==> src/rtl/xbf_pkg.sv <==
// Shared definitions for the beamformer S2MM return path: widths, keep
// patterns, packer states and the beat record stored in the FIFO.
package xbf_pkg;

  localparam int SAMPLE_W = 64;
  localparam int AXIS_W   = 128;
  localparam int KEEP_W   = AXIS_W / 8;
  localparam int BEAT_W   = AXIS_W + KEEP_W + 1;

  localparam logic [KEEP_W-1:0] KEEP_FULL = 16'hFFFF;
  localparam logic [KEEP_W-1:0] KEEP_HALF = 16'h00FF;

  typedef enum logic [1:0] {
    IDLE = 2'd0,
    LOW  = 2'd1,
    HIGH = 2'd2
  } state_t;

  typedef struct packed {
    logic              last;
    logic [KEEP_W-1:0] keep;
    logic [AXIS_W-1:0] data;
  } beat_t;

  // Complex sum packed as one sample: real part in the low half.
  function automatic logic [SAMPLE_W-1:0] make_sample(input logic [31:0] re,
                                                      input logic [31:0] im);
    return {im, re};
  endfunction

endpackage

==> src/rtl/xbf_s2mm_fifo.sv <==
// Beat FIFO between the packer and the AXI4-Stream master. The output
// register is part of the FIFO and counts towards its FIFO_DEPTH capacity,
// so "full" means FIFO_DEPTH beats are held in total.
module xbf_s2mm_fifo
  import xbf_pkg::*;
#(
  parameter int FIFO_DEPTH = 16
) (
  input  logic  clk,
  input  logic  rstn,
  input  logic  wr_en,
  input  beat_t wr_data,
  output logic  full,
  output logic  empty,
  output beat_t rd_data,
  output logic  rd_valid,
  input  logic  rd_ready
);

  localparam int AW = $clog2(FIFO_DEPTH);
  localparam logic [AW:0]   DEPTH_CNT = (AW+1)'(FIFO_DEPTH);
  localparam logic [AW:0]   CNT_ONE   = (AW+1)'(1);
  localparam logic [AW-1:0] PTR_ONE   = AW'(1);

  beat_t         mem [FIFO_DEPTH];
  logic [AW-1:0] wr_ptr;
  logic [AW-1:0] rd_ptr;
  logic [AW:0]   mem_count;
  logic [AW:0]   occupancy;
  logic          load;

  // The output register refills whenever it is empty or being retired.
  assign load      = (!rd_valid || rd_ready) && (mem_count != '0);
  assign occupancy = mem_count + {{AW{1'b0}}, rd_valid};
  assign full      = (occupancy == DEPTH_CNT);
  assign empty     = (occupancy == '0);

  // Storage array write port.
  always_ff @(posedge clk) begin
    if (wr_en) mem[wr_ptr] <= wr_data;
  end

  // Pointer and fill-level bookkeeping for the storage array.
  always_ff @(posedge clk or negedge rstn) begin
    if (!rstn) begin
      wr_ptr    <= '0;
      rd_ptr    <= '0;
      mem_count <= '0;
    end else begin
      if (wr_en) wr_ptr <= wr_ptr + PTR_ONE;
      if (load)  rd_ptr <= rd_ptr + PTR_ONE;
      if (wr_en && !load)      mem_count <= mem_count + CNT_ONE;
      else if (!wr_en && load) mem_count <= mem_count - CNT_ONE;
    end
  end

  // Registered read side: holds the beat steady until it is accepted.
  always_ff @(posedge clk or negedge rstn) begin
    if (!rstn) begin
      rd_valid <= 1'b0;
      rd_data  <= '0;
    end else if (load) begin
      rd_valid <= 1'b1;
      rd_data  <= mem[rd_ptr];
    end else if (rd_valid && rd_ready) begin
      rd_valid <= 1'b0;
    end
  end

endmodule

==> src/rtl/xbf_s2mm_packer.sv <==
// Beamformer return path: packs pairs of 64-bit complex sums into 128-bit
// AXI4-Stream beats for the DMA S2MM channel, frames them with tlast and
// buffers them in a FIFO that drops (and flags) rather than stalls.
// Optional build macro XBF_S2MM_HDR_EN prepends a header beat per frame.
module xbf_s2mm_packer
  import xbf_pkg::*;
#(
  parameter int FIFO_DEPTH = 16,
  parameter int LEN_W      = 16
) (
  input  logic              clk,
  input  logic              rstn,
  input  logic              start,
  input  logic [LEN_W-1:0]  frame_len,
  input  logic              sum_valid,
  input  logic [31:0]       sum_r,
  input  logic [31:0]       sum_i,
  output logic [AXIS_W-1:0] M_AXIS_S2MM_0_tdata,
  output logic [KEEP_W-1:0] M_AXIS_S2MM_0_tkeep,
  output logic              M_AXIS_S2MM_0_tlast,
  output logic              M_AXIS_S2MM_0_tvalid,
  input  logic              M_AXIS_S2MM_0_tready,
  output logic              busy,
  output logic              overflow,
  output logic [LEN_W-1:0]  sample_cnt
);

  state_t              state;
  state_t              next_state;
  logic [LEN_W-1:0]    len_q;
  logic [SAMPLE_W-1:0] stage_lo;
  logic [SAMPLE_W-1:0] sample_word;
  logic                is_last;
  logic                arm;
  logic                take;
  logic                beat_gen;
  beat_t               beat_next;
  logic                push_valid;
  beat_t               push_beat;
  logic                push_ok;
  logic                drop;
  logic                fifo_full;
  logic                fifo_empty;
  beat_t               out_beat;
  logic                out_valid;
`ifdef XBF_S2MM_HDR_EN
  logic [15:0]         frame_num;
`endif

  assign sample_word = make_sample(sum_r, sum_i);
  assign is_last     = ((sample_cnt + LEN_W'(1)) == len_q);

  // Packer state register.
  always_ff @(posedge clk or negedge rstn) begin
    if (!rstn) state <= IDLE;
    else       state <= next_state;
  end

  // Next state plus the beat completed by this cycle's sample or start.
  always_comb begin
    next_state = state;
    arm        = 1'b0;
    take       = 1'b0;
    beat_gen   = 1'b0;
    beat_next  = '0;
    case (state)
      IDLE: begin
        if (start && (frame_len != '0)) begin
          arm        = 1'b1;
          next_state = LOW;
`ifdef XBF_S2MM_HDR_EN
          beat_gen             = 1'b1;
          beat_next.data[15:0]  = 16'(frame_len);
          beat_next.data[31:16] = frame_num;
          beat_next.keep       = KEEP_FULL;
          beat_next.last       = 1'b0;
`endif
        end
      end
      LOW: begin
        if (sum_valid) begin
          take = 1'b1;
          if (is_last) begin
            beat_gen       = 1'b1;
            beat_next.data = {{SAMPLE_W{1'b0}}, sample_word};
            beat_next.keep = KEEP_HALF;
            beat_next.last = 1'b1;
            next_state     = IDLE;
          end else begin
            next_state = HIGH;
          end
        end
      end
      HIGH: begin
        if (sum_valid) begin
          take           = 1'b1;
          beat_gen       = 1'b1;
          beat_next.data = {sample_word, stage_lo};
          beat_next.keep = KEEP_FULL;
          beat_next.last = is_last;
          next_state     = is_last ? IDLE : LOW;
        end
      end
      default: next_state = IDLE;
    endcase
  end

  // Frame length latch, low-half staging and per-frame sample counter.
  always_ff @(posedge clk or negedge rstn) begin
    if (!rstn) begin
      len_q      <= '0;
      stage_lo   <= '0;
      sample_cnt <= '0;
    end else begin
      if (arm) begin
        len_q      <= frame_len;
        sample_cnt <= '0;
      end else if (take) begin
        sample_cnt <= sample_cnt + LEN_W'(1);
      end
      if (take) stage_lo <= sample_word;
    end
  end

  // One-cycle push slot: a beat is offered to the FIFO the cycle after it completes.
  always_ff @(posedge clk or negedge rstn) begin
    if (!rstn) begin
      push_valid <= 1'b0;
      push_beat  <= '0;
    end else begin
      push_valid <= beat_gen;
      if (beat_gen) push_beat <= beat_next;
    end
  end

  // A retiring output beat frees a slot in the same cycle, so a full FIFO can still accept.
  assign push_ok = push_valid && (!fifo_full || (out_valid && M_AXIS_S2MM_0_tready));
  assign drop    = push_valid && !push_ok;

  // Sticky overflow; a lost beat outranks a simultaneous clearing start.
  always_ff @(posedge clk or negedge rstn) begin
    if (!rstn)                          overflow <= 1'b0;
    else if (drop)                      overflow <= 1'b1;
    else if (start && (state == IDLE))  overflow <= 1'b0;
  end

`ifdef XBF_S2MM_HDR_EN
  // Frame number carried in the header, advanced per armed frame.
  always_ff @(posedge clk or negedge rstn) begin
    if (!rstn)    frame_num <= '0;
    else if (arm) frame_num <= frame_num + 16'd1;
  end
`endif

  xbf_s2mm_fifo #(
    .FIFO_DEPTH (FIFO_DEPTH)
  ) u_fifo (
    .clk      (clk),
    .rstn     (rstn),
    .wr_en    (push_ok),
    .wr_data  (push_beat),
    .full     (fifo_full),
    .empty    (fifo_empty),
    .rd_data  (out_beat),
    .rd_valid (out_valid),
    .rd_ready (M_AXIS_S2MM_0_tready)
  );

  assign M_AXIS_S2MM_0_tdata  = out_beat.data;
  assign M_AXIS_S2MM_0_tkeep  = out_beat.keep;
  assign M_AXIS_S2MM_0_tlast  = out_beat.last;
  assign M_AXIS_S2MM_0_tvalid = out_valid;

  assign busy = (state != IDLE) || push_valid || !fifo_empty || out_valid;

endmodule
==> config.mk <==
export PLATFORM = ihp-sg13g2
export DESIGN_NAME = xbf_s2mm_packer
export DESIGN_NICKNAME = d
export VERILOG_FILES = /design/src/rtl/xbf_pkg.sv /design/src/rtl/xbf_s2mm_fifo.sv /design/src/rtl/xbf_s2mm_packer.sv
export SDC_FILE = /design/constraint.sdc
export NUM_CORES = 2
export LEC_CHECK = 0
export BUFFER_PORTS_ARGS = -buffer_cell sg13g2_buf_2
export CAP_MARGIN = 25
export CORE_UTILIZATION = 25
export CTS_CLUSTER_DIAMETER = 100
export CTS_CLUSTER_SIZE = 6
export DETAILED_ROUTE_END_ITERATION = 12
export PLACE_DENSITY = 0.36
export SLEW_MARGIN = 30
export SYNTH_ARGS = -nofsm -noshare
export SYNTH_HDL_FRONTEND = slang
export SYNTH_SLANG_ARGS = --single-unit
==> constraint.sdc <==
create_clock -name clk -period 2.6 [get_ports clk]
set_clock_uncertainty 0.05 [all_clocks]
set_input_delay 0.52 -clock clk [delete_from_list [all_inputs] [get_ports clk]]
set_output_delay 0.52 -clock clk [all_outputs]
set_load 0.02 [all_outputs]
; ---- Word level (Yosys, flattened, before mapping)
; Memory sizes are Yosys's and may differ from the RTL's. A register that Yosys moved wholly into a read port is not among the register bits.
; Index checks and enable logic that the tools add are counted.
; Widths: inputs -> output; s select.
[totals]
reg_bits = 259
latchBits = 0
ramBits = 2320
romBits = 0
in_bits = 85
output_inout_bits = 164
elab_cells = 84
n_memories = 1
[op_classes]
addsub = 6
n_mul = 0
n_div = 0
magnitude_cmp = 0
n_eq_ne = 7
shift = 0
muxes = 27
bitwise = 0
n_reduce_logical = 30
[memory_table]
columns = name, depth, width, read_ports, rd_clocked_by_memory_dff, wr, line
row1 = u_fifo.mem, 16, 145, 1, 1, 1, xbf_s2mm_fifo.sv:25  ; beat_t mem [FIFO_DEPTH];
[op_table]
columns = op, n
row1 = $mux 145, 3
row2 = $pmux 145 s2, 1
row3 = $mux 16, 2
row4 = $add 16x1->16 const B, 1
row5 = $eq 16x16->1, 1
row6 = $reduce_bool 16->1, 1
row7 = $mux 1, 13
row8 = $mux 5, 2
row9 = $reduce_bool 2->1, 5
row10 = $add 4x1->4 const B, 2
row11 = $logic_and 1x1->1, 8
row12 = $mux 2, 4
row13 = $logic_not 1->1, 6
row14 = $ne 2x2->1 const B, 3
row15 = $pmux 2 s3, 1
row16 = $add 5x1->5, 1
row17 = $add 5x1->5 const B, 1
row18 = $eq 5x5->1 const B, 1
row19 = $logic_not 5->1, 1
row20 = $logic_or 1x1->1, 5
row21 = $reduce_bool 5->1, 1
row22 = $sub 5x1->5 const B, 1
row23 = $reduce_and 3->1, 1
row24 = $eq 2x1->1 const B, 1
row25 = other kinds (4), 4

; ---- Longest topological paths before layout
[depth]
ltp_word = 9
depth_mapped = 14

; ---- Hierarchy
; Synthesis repeated with hierarchy kept, for this count alone.
[unflattened]
hier_cells = 8512
hier_area_um2 = 230630.0
[by_module_without_submodules]
columns = module, instances, cells_each, area_each_um2
row1 = xbf_s2mm_fifo, 1, 7479, 211270.5
row2 = xbf_s2mm_packer, 1, 1033, 19359.5

; ---- Worst setup path before layout
; OpenSTA, ideal clock, no wires.
[synth_timing]
path_type = register to register
from = register sample_cnt[3]
to = register push_beat[58] (netlist name)
arrival_ps = 1729
required_ps = 2428
path_slack_ps = 699
path_stages_with_launch = 14
synth_period_minus_slack_ps = 1901
cell_sequence = dfrbpq_1 -> buf_8 -> and4_1 -> buf_2 -> nand4_1 -> xnor2_1 -> nand4_1 -> nor4_2 -> buf_4 -> and3_2 -> buf_16 -> buf_16 -> buf_16 -> o21ai_1
[synth_via]
elab_chain_len = 5
[synth_lines]
columns = element, line
row1 = "start, declared", xbf_s2mm_packer.sv:25  ; output logic [LEN_W-1:0] sample_cnt
row2 = "start signal, assigned", xbf_s2mm_packer.sv:119  ; sample_cnt <= sample_cnt + LEN_W'(1);
row3 = $add 16x1->16 *, xbf_s2mm_packer.sv:51  ; assign is_last = ((sample_cnt + LEN_W'(1)) == len_q);
row4 = $eq 16x16->1 *, xbf_s2mm_packer.sv:51
row5 = $mux 145 or $mux 1 (tied branches), xbf_s2mm_packer.sv:83  ; if (is_last) begin
row6 = $mux 145 or $mux 1 (tied branches), xbf_s2mm_packer.sv:81  ; if (sum_valid) begin
row7 = $pmux 145 s2 or $pmux 1 s2 (tied branches), xbf_s2mm_packer.sv:66  ; case (state)
row8 = "end signal, assigned", xbf_s2mm_packer.sv:132  ; if (beat_gen) push_beat <= beat_next;
row9 = "end, declared", xbf_s2mm_packer.sv:39  ; beat_t push_beat;
; Every way passes the cells marked *; elsewhere a longest branch is shown, timed or not.
; A chain may end at the register's enable or synchronous reset.

; ---- Worst setup path in the final report
[layout_timing]
from = input port M_AXIS_S2MM_0_tready
to = memory u_fifo.mem[12][89] (netlist name)
[layout_via]
elab_chain_len = 5
[layout_lines]
columns = element, line
row1 = "start, declared", xbf_s2mm_packer.sv:22  ; input logic M_AXIS_S2MM_0_tready,
row2 = $logic_and 1x1->1, xbf_s2mm_packer.sv:137  ; assign push_ok = push_valid && (!fifo_full || (out_valid && M_AXIS_S2MM_0_tready));
row3 = $logic_or 1x1->1, xbf_s2mm_packer.sv:137
row4 = $logic_and 1x1->1, xbf_s2mm_packer.sv:137
row5 = $mux 1, xbf_s2mm_fifo.sv:40  ; if (wr_en) mem[wr_ptr] <= wr_data;
row6 = $mux 1 (not written as such), xbf_s2mm_fifo.sv:40
row7 = "end, declared", xbf_s2mm_fifo.sv:25
; No other way between the ends.

==> impl_results.md <==
- Result of the run: complete, but fails checks
- Failing checks: max-fanout violations
- CP Cell Sequence: dlygate4sd3_1 > buf_2 > nor2_1 > nand3_1 > nand3_1 > buf_1 > nor4_1 > buf_4 > buf_8 > buf_1 > buf_2 > mux2_1
- Drt pass-1 iters: 5
- Max-slew violations: 0
- Max stage delay on crit path: 420 ps
- WL final: 487000 µm
- PortBufs: 248
- Share of cells above drive strength 1: 0.126
- Pre-CTS setup slack: -200 ps
- Synth area leader: dfrbpq_1
- Leak: 36900 nW
- Top cell type's share of synthesized area: 0.596
- Die height: 937 µm
- Max clock buf depth: 4
- Hpwl dp: 363000 µm
- Setup WS post-layout: 101 ps
- CP Max Fanout: 8
- N_taps: 0
- Worst slew margin: 0.745
- Maxcap violations: 0
- Distinct cells, synth: 35
- Die Wd: 937 µm
- Post-Syn Instances: 7016
- First-pass GRT wire length: 675000 µm
- Max-fanout violation count: 4
- Routed length on Metal4: 3490 µm
- Max frequency: 400 MHz
- Worst VDD drop: 13.0 mV
- Worst Path Class, Setup: input pin to flop
- CP required: 2950 ps
- Min-delay worst type: input pin to flop
- Final hold vios: 0
- CP top delay family: buffers and inverters
- Die area: 0.877 mm²
- Slew @ Worst Pin: 638 ps
- Critical Path AT: 2850 ps
- Post-DR wirelength/cell: 46.9 µm
- Initial antenna violation count: 14
- Number of CTS-inserted buffers: 485
- Initial Util: 0.251
- Main flop type after synthesis: dfrbpq_1
- Post-route clock period utilization: 0.961
- Final Core Density: 0.308
- Via count: 63165
- RSZ-0062 raised after global routing: no
- CTS tree: built
- Final setup viols: 0
- Largest net degree at the start of global routing: 17
- DR vias/cell: 6.09
- Pwr/cell area: 541 mW/mm²
- CTS Sinks: 2472
- Critical Path End Type: flop
- Commonest cells in the netlist: dfrbpq_1 (2472), mux2_1 (2310), mux4_1 (655)
- Min cycle time layout: 2500 ps
- Setup_tns: 0 ps
- GR Overflow Total: 0
- Final ANT Viol Nets: 0
- YS warnings: 1
- Io pins: 249
- Core area: 0.811 mm²
- Nets@finish: 10418
- Metal2 WL: 249000 µm
- Total track usage: 0.0694
- H-tree depth: 6
- Fin area: 0.250 mm²
- Post-route DRC: 0
- CP Buf/Inv Count: 7
- Synth area leaders: dfrbpq_1 (60%), mux2_1 (21%), mux4_1 (12%)
- Area Overhead vs Synth: 22.8%
- Mapped Area: 0.203 mm²
- Clock slew at reported path FFs: 20 ps
- DRT iter0 DRCs: 2257
- Slowest CP cell: dlygate4sd3_1
- Root Driver: buf_16
- Worst hold slack: 224 ps
- Number of cell rows: 238
- Synth Register Bits: 2472
- Placed insts: 9767
- GPL Wtd Cong: 0.459
- Power, Total: 135 mW
- Worst skew pair latency: 520 ps
- Metal3 wire len: 235000 µm
- Layout Cells excl Fill: 10378
- Average cell area after synthesis: 29.0 µm²
- Placement Cell Area: 0.225 mm²
- Sequential share of the synthesized area: 0.596
- Vias in the first global route: 71297
- Count leader, synth: dfrbpq_1
- Startpoint types: input pin
-- final cells by class --
type / count / area [µm²]
Fill cell: 50701 / 561000
Sequential cell: 2472 / 121000
Multi-Input combinational cell: 3703 / 73500
Clock buffer: 517 / 23500
Timing Repair Buffer: 1563 / 16100
Tie cell: 2096 / 15200
Clock inverter: 11 / 83.5
Inverter: 12 / 67.1
Antenna cell: 4 / 21.8
-- registers in the layout (all words and copies together), names as in the netlist --
signal and count:
sample_cnt 16, state 2, u_fifo.rd_data 131, u_fifo.mem 2096
overflow 1, push_beat 131, stage_lo 64, len_q 16
u_fifo.mem_count 5, u_fifo.rd_ptr 4, push_valid 1, u_fifo.wr_ptr 4
u_fifo.rd_valid 1
-- placed cells by master, fill, tap and decap left out, types with 8 or more instances in the layout --
cell type      instances
dfrbpq_1            2472
mux2_1              2310
tiehi               2096
buf_1                718
mux4_1               655
buf_16               523
buf_2                522
nand2_1              281
o21ai_1              156
buf_8                130
buf_4                109
dlygate4sd3_1         78
nor3_1                70
a22oi_1               66
xnor2_1               22
nor2_1                21
nand3_1               17
inv_1                 15
a21oi_1               13
nand4_1               12
nor4_1                12
nor2b_1               10
nand2b_1               9
and2_1                 8
xor2_1                 8
-- metal layers --
layer	GRT usage	share of wire	up-vias
Metal1	-	-	33178
Metal2	0.156	0.51	29598
Metal3	0.123	0.48	387
Metal4	0.000500	0.0072	2
Metal5	0	0.000029	-
-- tightest hold or removal path: cells and delay by family --
family / cells / cell delay, ps
AO/OA/AOI/OAI: 1 / 40
AND/OR/NAND/NOR: 1 / 70
buffers and inverters: 1 / 120
-- timing repair --
action | 4_1_cts | 5_1_grt
gates resized for setup | 1 | 5
pin swaps | 1 | 2
hold buffers | 78 | 0
endpoints found under the setup margin | 1 | 17
endpoints found under the hold margin | 120 | 0
setup buffers | 0 | 1
-- path summary, 6_finish.rpt --
kind | start | end | slack (ps) | cells after the start
max reg2reg | sample_cnt[2]$_DFFE_PN0P_ | push_beat[59]$_DFFE_PN0P_ | 250 | 11
min reg2reg | u_fifo.mem[2][143]$_DFFE_PP_ | u_fifo.mem[2][143]$_DFFE_PP_ | 240 | 2
min in group asynchronous | rstn | u_fifo.rd_data[52]$_DFFE_PN0P_ | 640 | 2
max in group asynchronous | rstn | stage_lo[37]$_DFFE_PN0P_ | 1180 | 4
min | sum_i[29] | push_beat[125]$_DFFE_PN0P_ | 220 | 3
max | M_AXIS_S2MM_0_tready | u_fifo.mem[12][89]$_DFFE_PP_ | 100 | 12
-- logic make-up (layout without fill, tap and decap cells) --
family	after synthesis	after routing	share of synthesized area
buffers and inverters	840	2103	0.0423
other	1	2100	0.0000357
AOI/OAI and AO/OA	241	241	0.0115
and+or+nand+nor	467	467	0.0190
xor gates and xnor gates	30	30	0.00214
DFF	2472	2472	0.596
muxes	2965	2965	0.329
-- power breakdown --
part / total [mW] / internal (mW) / switching [mW]
clock network: 42.4 / 28.8 / 13.6
logic: 28.6 / 16.9 / 11.8
registers: 63.8 / 60.5 / 3.27
total: 135 / 106 / 28.7
Power figures use the tool's default switching activity.
